File: src/rtl/uart_frame_receiver.sv
// rtl/uart_frame_receiver.sv - UART byte stream to framed command receiver with payload buffer
module uart_frame_receiver #(
    parameter int          MAX_LEN     = 16,
    parameter int          TIMEOUT_CYC = 260000,
    parameter logic [7:0]  SYNC_BYTE   = 8'hA5,
    localparam int         AW          = (MAX_LEN > 1) ? $clog2(MAX_LEN) : 1,
    localparam int         TW          = $clog2(TIMEOUT_CYC + 2)
) (
    input  logic          clk,
    input  logic          rst,
    input  logic [7:0]    rx_data,
    input  logic          rx_done,
    input  logic          rx_err,
    output logic          frame_ready,
    output logic [7:0]    frame_cmd,
    output logic [7:0]    frame_len,
    input  logic          frame_ack,
    input  logic [AW-1:0] rd_addr,
    output logic [7:0]    rd_data,
    output logic          err_pulse,
    output logic [2:0]    err_code,
    output logic [7:0]    ovr_count,
    output logic          busy
);

    typedef enum logic [2:0] {
        S_IDLE, S_CMD, S_LEN, S_PAYLOAD, S_CHK, S_HOLD
    } state_t;

    localparam logic [7:0]    MAX_LEN_B = 8'(MAX_LEN);
    localparam logic [TW-1:0] TMO_LIMIT = TW'(TIMEOUT_CYC);

    state_t        state, state_nxt;
    logic          rx_done_q;
    logic [TW-1:0] timer;
    logic [7:0]    cmd_q, len_q, chk_q, idx_q;
    logic [7:0]    pay_mem [MAX_LEN];

    logic          ev, active, timed_out, byte_ok;
    logic          err_set;
    logic [2:0]    err_val;

    assign ev        = rx_done & ~rx_done_q;
    assign active    = (state != S_IDLE) && (state != S_HOLD);
    assign timed_out = active && (timer >= TMO_LIMIT);
    assign byte_ok   = ev & ~rx_err & ~timed_out;
    assign busy      = active;

    // Next-state and error selection; rx_err beats timeout beats a byte event.
    always_comb begin
        state_nxt = state;
        err_set   = 1'b0;
        err_val   = 3'd0;
        case (state)
            S_IDLE: begin
                if (ev && !rx_err && rx_data == SYNC_BYTE)
                    state_nxt = S_CMD;
            end
            S_HOLD: begin
                if (frame_ack)
                    state_nxt = S_IDLE;
                if (ev && !rx_err) begin
                    err_set = 1'b1;
                    err_val = 3'd5;
                end
            end
            default: begin
                if (rx_err) begin
                    err_set   = 1'b1;
                    err_val   = 3'd4;
                    state_nxt = S_IDLE;
                end else if (timed_out) begin
                    err_set   = 1'b1;
                    err_val   = 3'd3;
                    state_nxt = S_IDLE;
                end else if (ev) begin
                    case (state)
                        S_CMD: state_nxt = S_LEN;
                        S_LEN: begin
                            if (rx_data > MAX_LEN_B) begin
                                err_set   = 1'b1;
                                err_val   = 3'd2;
                                state_nxt = S_IDLE;
                            end else if (rx_data == 8'd0) begin
                                state_nxt = S_CHK;
                            end else begin
                                state_nxt = S_PAYLOAD;
                            end
                        end
                        S_PAYLOAD: begin
                            if (idx_q == len_q - 8'd1)
                                state_nxt = S_CHK;
                        end
                        S_CHK: begin
                            if (rx_data == chk_q) begin
                                state_nxt = S_HOLD;
                            end else begin
                                err_set   = 1'b1;
                                err_val   = 3'd1;
                                state_nxt = S_IDLE;
                            end
                        end
                        default: state_nxt = S_IDLE;
                    endcase
                end
            end
        endcase
    end

    // State, timer, frame fields, checksum and error/overrun bookkeeping.
    always_ff @(posedge clk) begin
        if (rst) begin
            state       <= S_IDLE;
            rx_done_q   <= 1'b1;
            timer       <= '0;
            cmd_q       <= 8'd0;
            len_q       <= 8'd0;
            chk_q       <= 8'd0;
            idx_q       <= 8'd0;
            frame_ready <= 1'b0;
            frame_cmd   <= 8'd0;
            frame_len   <= 8'd0;
            err_pulse   <= 1'b0;
            err_code    <= 3'd0;
            ovr_count   <= 8'd0;
            rd_data     <= 8'd0;
        end else begin
            state     <= state_nxt;
            rx_done_q <= rx_done;
            err_pulse <= err_set;
            rd_data   <= pay_mem[rd_addr];
            if (err_set)
                err_code <= err_val;

            if (!active || ev || timed_out)
                timer <= '0;
            else
                timer <= timer + 1'b1;

            if (state == S_HOLD && ev && !rx_err && ovr_count != 8'hFF)
                ovr_count <= ovr_count + 8'd1;

            if (state == S_HOLD && frame_ack)
                frame_ready <= 1'b0;

            if (byte_ok) begin
                case (state)
                    S_CMD: begin
                        cmd_q <= rx_data;
                        chk_q <= rx_data;
                    end
                    S_LEN: begin
                        len_q <= rx_data;
                        chk_q <= chk_q ^ rx_data;
                        idx_q <= 8'd0;
                    end
                    S_PAYLOAD: begin
                        chk_q <= chk_q ^ rx_data;
                        idx_q <= idx_q + 8'd1;
                    end
                    S_CHK: begin
                        if (rx_data == chk_q) begin
                            frame_ready <= 1'b1;
                            frame_cmd   <= cmd_q;
                            frame_len   <= len_q;
                        end
                    end
                    default: ;
                endcase
            end
        end
    end

    // Payload buffer write port; contents deliberately survive reset.
    always_ff @(posedge clk) begin
        if (!rst && byte_ok && state == S_PAYLOAD)
            pay_mem[idx_q[AW-1:0]] <= rx_data;
    end

endmodule
File: config.mk
export PLATFORM = asap7
export DESIGN_NAME = uart_frame_receiver
export DESIGN_NICKNAME = d
export VERILOG_FILES = /design/src/rtl/uart_frame_receiver.sv
export SDC_FILE = /design/constraint.sdc
export NUM_CORES = 1
export LEC_CHECK = 0
export ABC_CLOCK_PERIOD_IN_PS = 610
export BUFFER_PORTS_ARGS = -buffer_cell BUFx2_ASAP7_75t_R
export CORE_MARGIN = 1.5
export CORE_UTILIZATION = 60
export CORNER = TC
export CTS_CLUSTER_DIAMETER = 15
export DETAILED_ROUTE_END_ITERATION = 10
export PLACE_DENSITY = 0.89
export SLEW_MARGIN = 20
export SYNTH_ARGS = -nofsm -noshare
export SYNTH_HDL_FRONTEND = slang
export SYNTH_SLANG_ARGS = --single-unit
File: constraint.sdc
# times in ps, capacitances in fF
create_clock -name clk -period 610 [get_ports clk]
set_clock_uncertainty 15 [all_clocks]
set_input_delay 122 -clock clk [delete_from_list [all_inputs] [get_ports clk]]
set_output_delay 122 -clock clk [all_outputs]
set_load 2 [all_outputs]
## Word-level counts from Yosys, hierarchy flattened

Memories as Yosys holds them, arrays and structs flattened. A register that Yosys moved wholly into a read port is not among the register bits.
Cells that the tools add are included.

- Memories: 1
- Bits in registers: 83
- Memory bits (writable): 128
- Logic and storage cells: 104
- Output and inout bits: 38

- Bitwise operators: 7
- Add/sub/neg operators: 4
- Mux-type cells: 35
- Equal/unequal tests: 13
- Magnitude comparators: 2
- Reduce and logical (&&, ||, !) cells: 29

Memories:

| memory | words | width | read ports | clocked after Yosys merged registers in | wr ports | RTL line | source |
|---|---|---|---|---|---|---|---|
| pay_mem | 16 | 8 | 1 | 1 | 1 | 37 | `logic [7:0] pay_mem [MAX_LEN];` |

Operators by type and width:

| cell | count |
|---|---|
| two-way mux 3 bit | 11 |
| case mux 8 bit (2 select lines) | 2 |
| adder 18 x 1 -> 18 bit, second input constant | 1 |
| greater-or-equal comparator 18 bit, second input constant | 1 |
| adder 8 x 1 -> 8 bit, second input constant | 2 |
| == test 8 bit | 2 |
| two-way mux 1 bit | 13 |
| case mux 3 bit (2 select lines) | 2 |
| case mux 3 bit (4 select lines) | 1 |
| logical AND 1 bit | 10 |
| == test 8 bit, second input constant | 1 |
| greater-than comparator 8 x 5 -> 1 bit, second input constant | 1 |
| logical NOT 8 bit | 1 |
| inequality test 8 bit, second input constant | 1 |
| AND reduction 2 bit | 4 |
| subtractor 8 x 1 -> 8 bit, second input constant | 1 |
| bitwise XOR 8 bit | 1 |
| == test 3 x 2 -> 1 bit, second input constant | 2 |
| == test 3 bit, second input constant | 2 |
| two-way mux 2 bit | 3 |
| inequality test 6 x 5 -> 1 bit, second input constant | 1 |
| nonzero test 5 bit | 1 |
| inequality test 2 bit, second input constant | 2 |
| case mux 1 bit (2 select lines) | 2 |
| other kinds (13) | 22 |

## Logic depth before layout (Yosys ltp)

Gate-level depths: netlist (run 1).

- Depth in word-level cells: 9
- Depth in mapped cells: 11

## Worst setup path before layout (run 1)

Ideal clock, no wire load.

- Kind: in2reg
- From: in rx_data[4]
- To: reg frame_cmd[7]
- Arrival: 362.6 ps
- Setup time: 20.2 ps
- Data required time: 574.8 ps
- Cell stages on the path: 8
- Slack: 212.2 ps
- Path through: BUFx2 -> XOR2x2 -> AND4x1 -> NAND2x1 -> OR3x1 -> NOR2x1 -> BUFx2 -> OA211x2

- Cells in the longest elaborated chain, start to end: 2

RTL lines:

| element | RTL line | source |
|---|---|---|
| start: declaration | 11 | `input logic [7:0] rx_data,` |
| == test 8 bit | 162 | `if (rx_data == chk_q) begin` |
| AND reduction 3 bit (no line) | -- |  |
| end signal: assignment | 164 | `frame_cmd <= cmd_q;` |
| end: declaration | 15 | `output logic [7:0] frame_cmd,` |

No other way between the ends.
A chain may end at the register's enable or synchronous reset.

## Worst setup path in the final report (run 1)

- From: reg state[0]
- To: reg chk_q[6]

- Cells in the longest elaborated chain, start to end: 6

RTL lines:

| element | RTL line | source |
|---|---|---|
| start: declaration | 33 | `state_t state, state_nxt;` |
| start signal: assignment | 128 | `state <= state_nxt;` |
| inequality test 3 bit / nonzero test 3 bit (equally long branches) | 44 | `assign active = (state != S_IDLE) && (state != S_HOLD);` |
| logical AND 1 bit | 44 |  |
| logical AND 1 bit | 45 | `assign timed_out = active && (timer >= TMO_LIMIT);` |
| NOT 1 bit | 46 | `assign byte_ok = ev & ~rx_err & ~timed_out;` |
| bitwise AND 1 bit | 46 |  |
| AND reduction 2 bit (no line) | -- |  |
| end signal: assignment | 150 | `chk_q <= rx_data;` |
| end signal: assignment | 154 | `chk_q <= chk_q ^ rx_data;` |
| end signal: assignment | 158 | `chk_q <= chk_q ^ rx_data;` |
| end: declaration | 36 | `logic [7:0] cmd_q, len_q, chk_q, idx_q;` |

Several ways; a longest one is shown, not always the timed one.

==> impl_metrics.toml, run 1 <==
[worst_hold_path]
min_path_type = "in -> reg"

[cells_and_area]
regArea_um2 = 63.9
area.growth.synth_to_final_pct = 2.38
mostFrequentLayoutCells = "219 x DFFHQNx1, 204 x NAND2x1, 173 x OA21x2, 76 x INVx1, 68 x AND2x2"
diodes = 0
final_common_cell = "DFFHQNx1"
multiInputGateArea_um2 = 79.6
fillers = 1239
nNetsFinal = 1203
drive_above_1_share_pct = 38.7
post-route-util_pct = 62.6

[sta]
setup_viol = 0
hold_violations = 0
fin_crit_sh_pct = 75.1
fmax_mhz = 2180
fin_crit_ps = 458
worst_pin_slew_ps = 205
setup_tns_ps = 0
hold_slack_ps = 34.8
maxSlewViolCount = 0
slew_headroom_pct = 35.8
worst_slack_ps = 152
rsz0062_at_grt = "no"

[route]
vias = 10100
drt-total-wl_um = 2730
route.antenna.remaining_nets = 0
avgRoutedWirePerCell_um = 2.06
drtIter0Drc = 225
viasPerCell = 7.67
drtPass1Iterations = 4
drc_errors = 0

[place]
gp_congestion = 0.563
dp_hpwl_um = 1780
post-place-ws_ps = 159
portBuffers = 54

[floorplanning]
ios = 55
num_rows = 59
initial_core_util_pct = 61.2
die_width_um = 19.2
die_h_um = 19.2
coreArea_um2 = 258
fp.dieArea_um2 = 369

[clock_tree]
cts-htree-levels = 1
root_buffer = "BUFx4"
ctsHoldBuffers = 0
cts.path.max_buffers = 3
numClockSinks = 219
cts_tree = "done"
cts_resized = 0
cts_setup_buffers = 0
cts_buffers = 26
clk-insertion-delay-late_ps = 98
clk_pin_slew_worst_paths_ps = 16

[setup_path]
cp-start-kind = "register"
worstPathArrival_ps = 534
crit_required_ps = 685
crit_fanout = 18
worstSetupPathType = "reg -> reg"
critPathCaptureType = "register"

[grt]
grt_util_all_layers_pct = 8.73
overflow = 0
grt_max_degree = 75
grt_pass1_vias = 9138
grt_pass1_wl_um = 4400

[logic_synthesis]
yosysSeqAreaShare_pct = 40.4
synthCells = 1198
syn_nets = 1215
yosys_warnings = 1
syn_area_um2 = 158
async_flop_share_pct = 0
ys_ff_latch = 219
yosys_most_used_dff = "DFFHQNx1"
synth_cell_type_count = 36
avgSynthCellArea_um2 = 0.132

[power]
finalPower_mw = 0.826
power_density_nw_per_um2 = 5110
vdd_drop_max_mv = 3.04
leakage_nw = 166

[flow_run]
drv_cap = 0

[status]
status = "completed"
-- path summary, 6_finish.rpt --
check / slack, ps / to / start / cells after the start
max: 152 / chk_q[6]$_SDFFE_PP0P_ / state[0]$_SDFFE_PP0P_ / 8
min: 35 / rx_done_q$_SDFF_PP1_ / rx_done / 2
max reg2reg: 152 / chk_q[6]$_SDFFE_PP0P_ / state[0]$_SDFFE_PP0P_ / 8
min reg2reg: 39 / timer[17]$_SDFF_PP0_ / timer[17]$_SDFF_PP0_ / 1
-- where the power goes --
group          total, mW  switching (mW)  internal, mW  leakage, nW
clock              0.340           0.148         0.192         8.42
combinational     0.0546          0.0341        0.0204          111
sequential         0.432         0.00268         0.429         47.1
total              0.826           0.185         0.642          166
-- sequential cells by signal (all words and copies together), names as in the netlist, 3 cells and up --
name       count
frame_cmd      8
rd_data        8
idx_q          8
state          3
len_q          8
chk_q          8
timer         18
ovr_count      8
err_code       3
frame_len      8
pay_mem      128
cmd_q          8
-- metal layers --
metal / track usage (%) / wire (µm) / share of wire (%)
M5: 1.34 / 56 / 2.1
M3: 17.9 / 1340 / 49
M6: 0 / 0 / 0
M4: 2.17 / 277 / 10
M7: 0 / 0 / 0
M2: 21.0 / 1060 / 39
-- stage by stage --
step | cell area (µm²) | instances
detailed placement | 155 | 1276
CTS | 162 | 1322
global route | 162 | 1322
finish | 162 | 1322
global placement | 155 | 1276
floorplan | 158 | 1198
-- final cells by class --
cell class	instances	share of cell area (%)
clock buffers	45	3.98
clock inverters	1	0.0451
inverters	78	2.13
multi-input cells	798	49.3
flip-flops and latches	219	39.5
well taps	118	2.13
repair buffers	63	2.96
-- kinds of logic (layout without fill, tap and decap cells) --
group,count (synthesis),count (layout),synth area share [%]
and+or+nand+nor,408,408,23.3
DFF,219,219,40.4
xor gates and xnor gates,26,26,2.64
buffers and inverters,181,187,9.12
AOI/OAI and AO/OA,364,364,24.5
-- Yosys cell counts (all sizes together) (10+ instances only) --
master    n  area (µm²)
BUF     103        11.0
AND4     12        1.22
OA21    173        17.7
INV      78        3.43
OR2      12        1.05
DFFHQN  219        63.9
AO21     57        4.99
AND2     69        6.09
NOR2     14        1.22
OR3      44        3.86
OA211    67        7.81
NAND2   204        17.8
OAI21    48        5.60
AND3     33        2.89
XOR2     17        2.73
OR4      10        1.04
-- worst max-delay path, stage by stage (launching register included) --
cell      delay [ps]
DFFHQNx1          83
INVx1             34
AND3x1            30
BUFx3             34
INVx1             18
OR4x1             98
AND3x1            70
AO21x1            33
AO32x1            31
Note: power is estimated with default switching activity, not from simulation.
==> inputs of run 2 (changes only) <==
- ABC_AREA: default -> 1
- ABC_CLOCK_PERIOD_IN_PS: 610 -> 405
- CORE_UTILIZATION: 60 -> 56
- PLACE_DENSITY: 0.89 -> 0.87
- clock period: 610 -> 405 ps (I/O delays scaled with it)
==> impl_metrics.toml, run 2 <==
[worst_hold_path]
min_path_cells = 3
min_from = "rst"
hold_end = "idx_q[1]$_SDFFE_PP0P_"
min_path_type = "in -> reg"

[setup_path]
crit_fanout = 36
worstPathArrival_ps = 464
ff2ff_path_depth = 10
worstSetupPathType = "reg -> reg"
crit_required_ps = 471
r2r_end = "pay_mem[5][3]$_DFFE_PP_"
cp-start-kind = "register"
critPathCaptureType = "register"
rrSetupSlack_ps = 7
r2r_start = "state[2]$_SDFFE_PP0P_"

[sta]
worst_pin_slew_ps = 139
rsz0062_at_grt = "yes"
maxSlewViolCount = 0
setup_tns_ps = 0
hold_violations = 0
fmax_mhz = 2510
slew_headroom_pct = 56.6
setup_viol = 0
fin_crit_ps = 398
fin_crit_sh_pct = 98.3

[logic_synthesis]
synth_cell_type_count = 35
syn_area_um2 = 173
yosys.area_share.adder_pct = 0
yosysSeqAreaShare_pct = 37.0
synth_comb_area_leader = "simple AND/OR/NAND/NOR gates"
synthCells = 1359
async_flop_share_pct = 0
ys_top_cells_by_count = "291 x AO21x1, 219 x DFFHQNx1, 146 x NAND2x1, 115 x INVx1, 107 x NAND3x1"
yosys_most_used_dff = "DFFHQNx1"
synth_area_leaders = "DFFHQNx1 37%, AO21x1 15%, NAND3x1 9.9%"
synthSimpleGateAreaFrac_pct = 28.8
yosys.area.top_type_share_pct = 37.0
yosysTopAreaCell = "DFFHQNx1"
ys_ff_latch = 219
yosys_warnings = 1
synth.most_common_cell = "AO21x1"
syn_nets = 1376
synth_compound_area_share_pct = 24.6
synth_xor_area_share_pct = 1.76
avgSynthCellArea_um2 = 0.127

[cells_and_area]
mostFrequentLayoutCells = "291 x AO21x1, 219 x DFFHQNx1, 145 x NAND2x1, 113 x INVx1, 107 x NAND3x1"
post-route-cell-area_um2 = 183
drive_above_1_share_pct = 19.4
final_common_cell = "AO21x1"
area.growth.synth_to_final_pct = 5.97
layout.cells.non_filler = 1529
nNetsFinal = 1404
fillers = 1407
diodes = 0
largest_register_ffs = 128

[grt]
grt_pass1_wl_um = 5260
grt_pass1_vias = 10600
grt_util_all_layers_pct = 9.14
grt_max_degree = 65
overflow = 0

[clock_tree]
numClockSinks = 219
root_buffer = "BUFx4"
cts_buffers = 25
clk_pin_slew_worst_paths_ps = 17
cts_tree = "done"
clk-insertion-delay-late_ps = 97
cts-htree-levels = 1
cts.path.max_buffers = 3

[place]
placed_area_um2 = 177
portBuffers = 54
dp_hpwl_um = 2230
dp_cells = 1481
gp_congestion = 0.557

[route]
viasPerCell = 7.66
drtIter0Drc = 261
vias = 11700
drc_errors = 0
drt-total-wl_um = 3310
route.antenna.remaining_nets = 0
avgRoutedWirePerCell_um = 2.16
drtPass1Iterations = 4

[status]
status = "completed"

[floorplanning]
die_width_um = 20.6
fp.dieArea_um2 = 423
num_rows = 64
die_h_um = 20.6
initial_core_util_pct = 57.1
ios = 55
coreArea_um2 = 302

[power]
leakage_nw = 170
vdd_drop_max_mv = 2.32
power_density_nw_per_um2 = 6700

[flow_run]
drv_cap = 0
[run 2: cell families after synthesis]
kind of cell | count (synthesis)
AO/OA/AOI/OAI | 440
XOR/XNOR | 19
buffers and inverters | 223
flip-flops | 219
AND/OR/NAND/NOR | 458
[run 2: area by class of cell]
class                      instances  area [µm²]  share of cell area [%]
tap                              128        3.73                    2.04
clock buffer                      41        5.67                    3.10
multi-input combinational        917        95.3                    52.1
inverter                         119        5.31                    2.90
sequential                       219        63.9                    34.9
timing repair buffer             105        9.16                    5.00
[run 2: repair_timing]
item | in CTS | in global routing
setup endpoints to repair | 8 | 43
endpoints found under the hold margin | 3 | 0
pin swaps | 0 | 7
setup buffers | 0 | 5
hold buffers | 2 | 0
resized for setup | 1 | 3
[run 2: worst max path at each step]
stage                     startpoint                        end  slack (ps)  cells past startpoint
2_1_floorplan             rx_data[0]  frame_cmd[0]$_SDFFE_PP0P_          15                     10
5_1_grt        state[2]$_SDFFE_PP0P_    pay_mem[1][2]$_DFFE_PP_        -0.4                     10
4_1_cts        state[0]$_SDFFE_PP0P_      cmd_q[5]$_SDFFE_PP0P_          12                     10
3_5_place_dp   state[2]$_SDFFE_PP0P_    pay_mem[2][7]$_DFFE_PP_           2                     10
6_report       state[2]$_SDFFE_PP0P_    pay_mem[5][3]$_DFFE_PP_           7                     10
3_3_place_gp   state[2]$_SDFFE_PP0P_    pay_mem[6][4]$_DFFE_PP_           7                     10
[run 2: worst max-delay path, cell delays in order, from the launching register on]
cell and delay [ps]:
DFFHQNx1 67, INVx2 20, OR3x1 28, AND2x4 25
AND3x4 28, AOI21x1 29, NAND3x2 41, NOR2x2 20
BUFx6f 31, AO21x1 40, NAND2x1 11
[run 2: per-stage QoR]
stage / setup WS [ps] / hold WS (ps) / utilization [%] / power, mW
after floorplan: 15.0 / 34.5 / - / 0.754
after global placement: 6.86 / 36.1 / 58.4 / 0.771
after detailed placement: 1.51 / 36.9 / 58.4 / 0.771
after CTS: 11.5 / 8.95 / 60.3 / 1.22
after global routing: -0.405 / 6.90 / 60.5 / 1.25
final: 6.96 / 11.2 / 60.5 / 1.23
[run 2: power by group]
group	total (mW)	switching, mW	internal [mW]
registers	0.647	0.00191	0.645
clock network	0.474	0.221	0.253
logic	0.105	0.0625	0.0422
[run 2: routing by layer]
| metal | global-route usage, % | wire length, µm | up-vias | share of wire [%] |
|---|---|---|---|---|
| M1 | - | - | 4608 | - |
| M4 | 1.72 | 373 | 67 | 11 |
| M2 | 22.2 | 1220 | 6331 | 37 |
| M5 | 1.20 | 58 | 0 | 1.8 |
| M7 | 0 | 0 | - | 0 |
| M6 | 0 | 0 | 0 | 0 |
| M3 | 18.9 | 1660 | 712 | 50 |
==> inputs of run 3 (changes only) <==
- ABC_CLOCK_PERIOD_IN_PS: 405 -> 460
- CORE_UTILIZATION: 56 -> 60
- PLACE_DENSITY: 0.87 -> 0.89
- clock period: 405 -> 460 ps (I/O delays scaled with it)
==> impl_metrics.toml, run 3 (synthesized netlist as in run 2, its figures left out) <==
[worst_hold_path]
min_path_cells = 4
hold_end = "err_code[1]$_SDFFE_PP0P_"
min_from = "rx_err"
min_path_type = "in -> reg"

[route]
viasPerCell = 7.70
drtIter0Drc = 333
route.antenna.remaining_nets = 0
vias = 11700
drt-total-wl_um = 3320
avgRoutedWirePerCell_um = 2.19
drtPass1Iterations = 4
drc_errors = 0

[cells_and_area]
mostFrequentLayoutCells = "291 x AO21x1, 219 x DFFHQNx1, 146 x NAND2x1, 113 x INVx1, 107 x NAND3x1"
nNetsFinal = 1391
largest_register_ffs = 128
final_common_cell = "AO21x1"
diodes = 0
area.growth.synth_to_final_pct = 5.48
drive_above_1_share_pct = 18.8

[setup_path]
rrSetupSlack_ps = 34
ff2ff_path_depth = 9
r2r_end = "pay_mem[11][2]$_DFFE_PP_"
worstSetupPathType = "reg -> reg"
crit_family = "simple AND/OR/NAND/NOR gates"
worst-path-buf-inv = 1
cp_cell_sequence = "INVx2 -> OR3x1 -> AND2x4 -> AND3x4 -> AOI21x1 -> NAND3x2 -> NOR2x1 -> AO21x1 -> NAND2x1"
r2r_start = "state[0]$_SDFFE_PP0P_"
cp-start-kind = "register"
worstPathArrival_ps = 493
critPathMaxStageDelay_ps = 79
crit_required_ps = 528
critPathCaptureType = "register"
cpMaxStageDelayCell = "NOR2x1"
crit_fanout = 24

[sta]
slew_headroom_pct = 39.2
fin_crit_sh_pct = 92.6
hold_violations = 0
fmax_mhz = 2350
setup_tns_ps = 0
rsz0062_at_grt = "no"
worst_slack_ps = 34.2
setup_viol = 0
fin_crit_ps = 426
worst_pin_slew_ps = 194
maxSlewViolCount = 0

[clock_tree]
cts_tree = "done"
cts-htree-levels = 1
cts.path.max_buffers = 3
cts_setup_buffers = 0
root_buffer = "BUFx4"
numClockSinks = 219
cts_buffers = 26
clk-insertion-delay-late_ps = 100
clk_pin_slew_worst_paths_ps = 17

[place]
dp_hpwl_um = 2270
gp_congestion = 0.560
portBuffers = 54
post-place-ws_ps = 33.0

[grt]
grt_max_degree = 65
grt_pass1_wl_um = 5340
grt_util_all_layers_pct = 9.80
overflow = 0
grt_pass1_vias = 10700

[status]
status = "completed"

[power]
leakage_nw = 168
finalPower_mw = 1.12
vdd_drop_max_mv = 2.47
power_density_nw_per_um2 = 6160

[floorplanning]
initial_core_util_pct = 61.0
ios = 55
fp.dieArea_um2 = 399
coreArea_um2 = 283
die_h_um = 20.0
num_rows = 62
die_width_um = 20.0

[flow_run]
drv_cap = 0
-- run 3: cell types whose count changed in the layout (fill, tap and decap cells not counted), sizes merged --
cell | previous run | this run
BUF | 146 | 136
INV | 119 | 120
-- run 3: repair_timing --
action | in CTS | in global routing
hold buffers | 0 | 1
endpoints found under the hold margin | 0 | 1
gates resized for setup | 0 | 0
-- run 3: how the worst max path moves through the flow --
stage / depth (start not counted) / start / slack [ps] / to
final: 9 / state[0]$_SDFFE_PP0P_ / 34 / pay_mem[11][2]$_DFFE_PP_
after global routing: 9 / state[0]$_SDFFE_PP0P_ / 25 / pay_mem[3][2]$_DFFE_PP_
after CTS: 10 / state[1]$_SDFFE_PP0P_ / 45 / frame_len[6]$_SDFFE_PP0P_
after detailed placement: 10 / rx_err / 33 / frame_cmd[5]$_SDFFE_PP0P_
after global placement: 10 / rx_err / 42 / frame_cmd[1]$_SDFFE_PP0P_
after floorplan: 10 / rx_data[0] / 59 / frame_cmd[0]$_SDFFE_PP0P_
-- run 3: worst reg2reg max path, stage delays in order, from the launching register on --
cell	delay, ps
DFFHQNx1	64
INVx2	21
OR3x1	29
AND2x4	26
AND3x4	29
AOI21x1	29
NAND3x2	45
NOR2x1	80
AO21x1	57
NAND2x1	14
-- run 3: layout make-up --
type | count | area (µm²)
clock buffers | 45 | 6.52
clock inverters | 1 | 0.0729
fillers | 1320 | 101
inverters | 119 | 5.31
multi-input cells | 917 | 95.2
flip-flops and latches | 219 | 63.9
well taps | 124 | 3.62
repair buffers | 91 | 7.57
-- run 3: power by group --
group / total (mW) / switching [mW] / internal (mW) / leakage (nW)
logic: 0.0905 / 0.0545 / 0.0359 / 112
registers: 0.570 / 0.00159 / 0.568 / 47.1
clock network: 0.462 / 0.201 / 0.261 / 8.62
total: 1.12 / 0.257 / 0.865 / 168
-- run 3: stage by stage --
stage	utilization (%)	std cells	hold slack (ps)	area (µm²)
floorplan	-	1359	34.5	173
global placement	62.0	1469	36.5	175
detailed placement	62.0	1469	37.0	175
CTS	64.4	1515	1.80	182
global route	64.4	1516	13.4	182
finish	64.4	1516	15.1	182
-- run 3: routing by layer --
layer	routed length [µm]	global-route usage, %
M4	368	1.76
M7	4	0.112
M5	95	2.04
M3	1640	19.7
M6	0	0
M2	1210	23.9
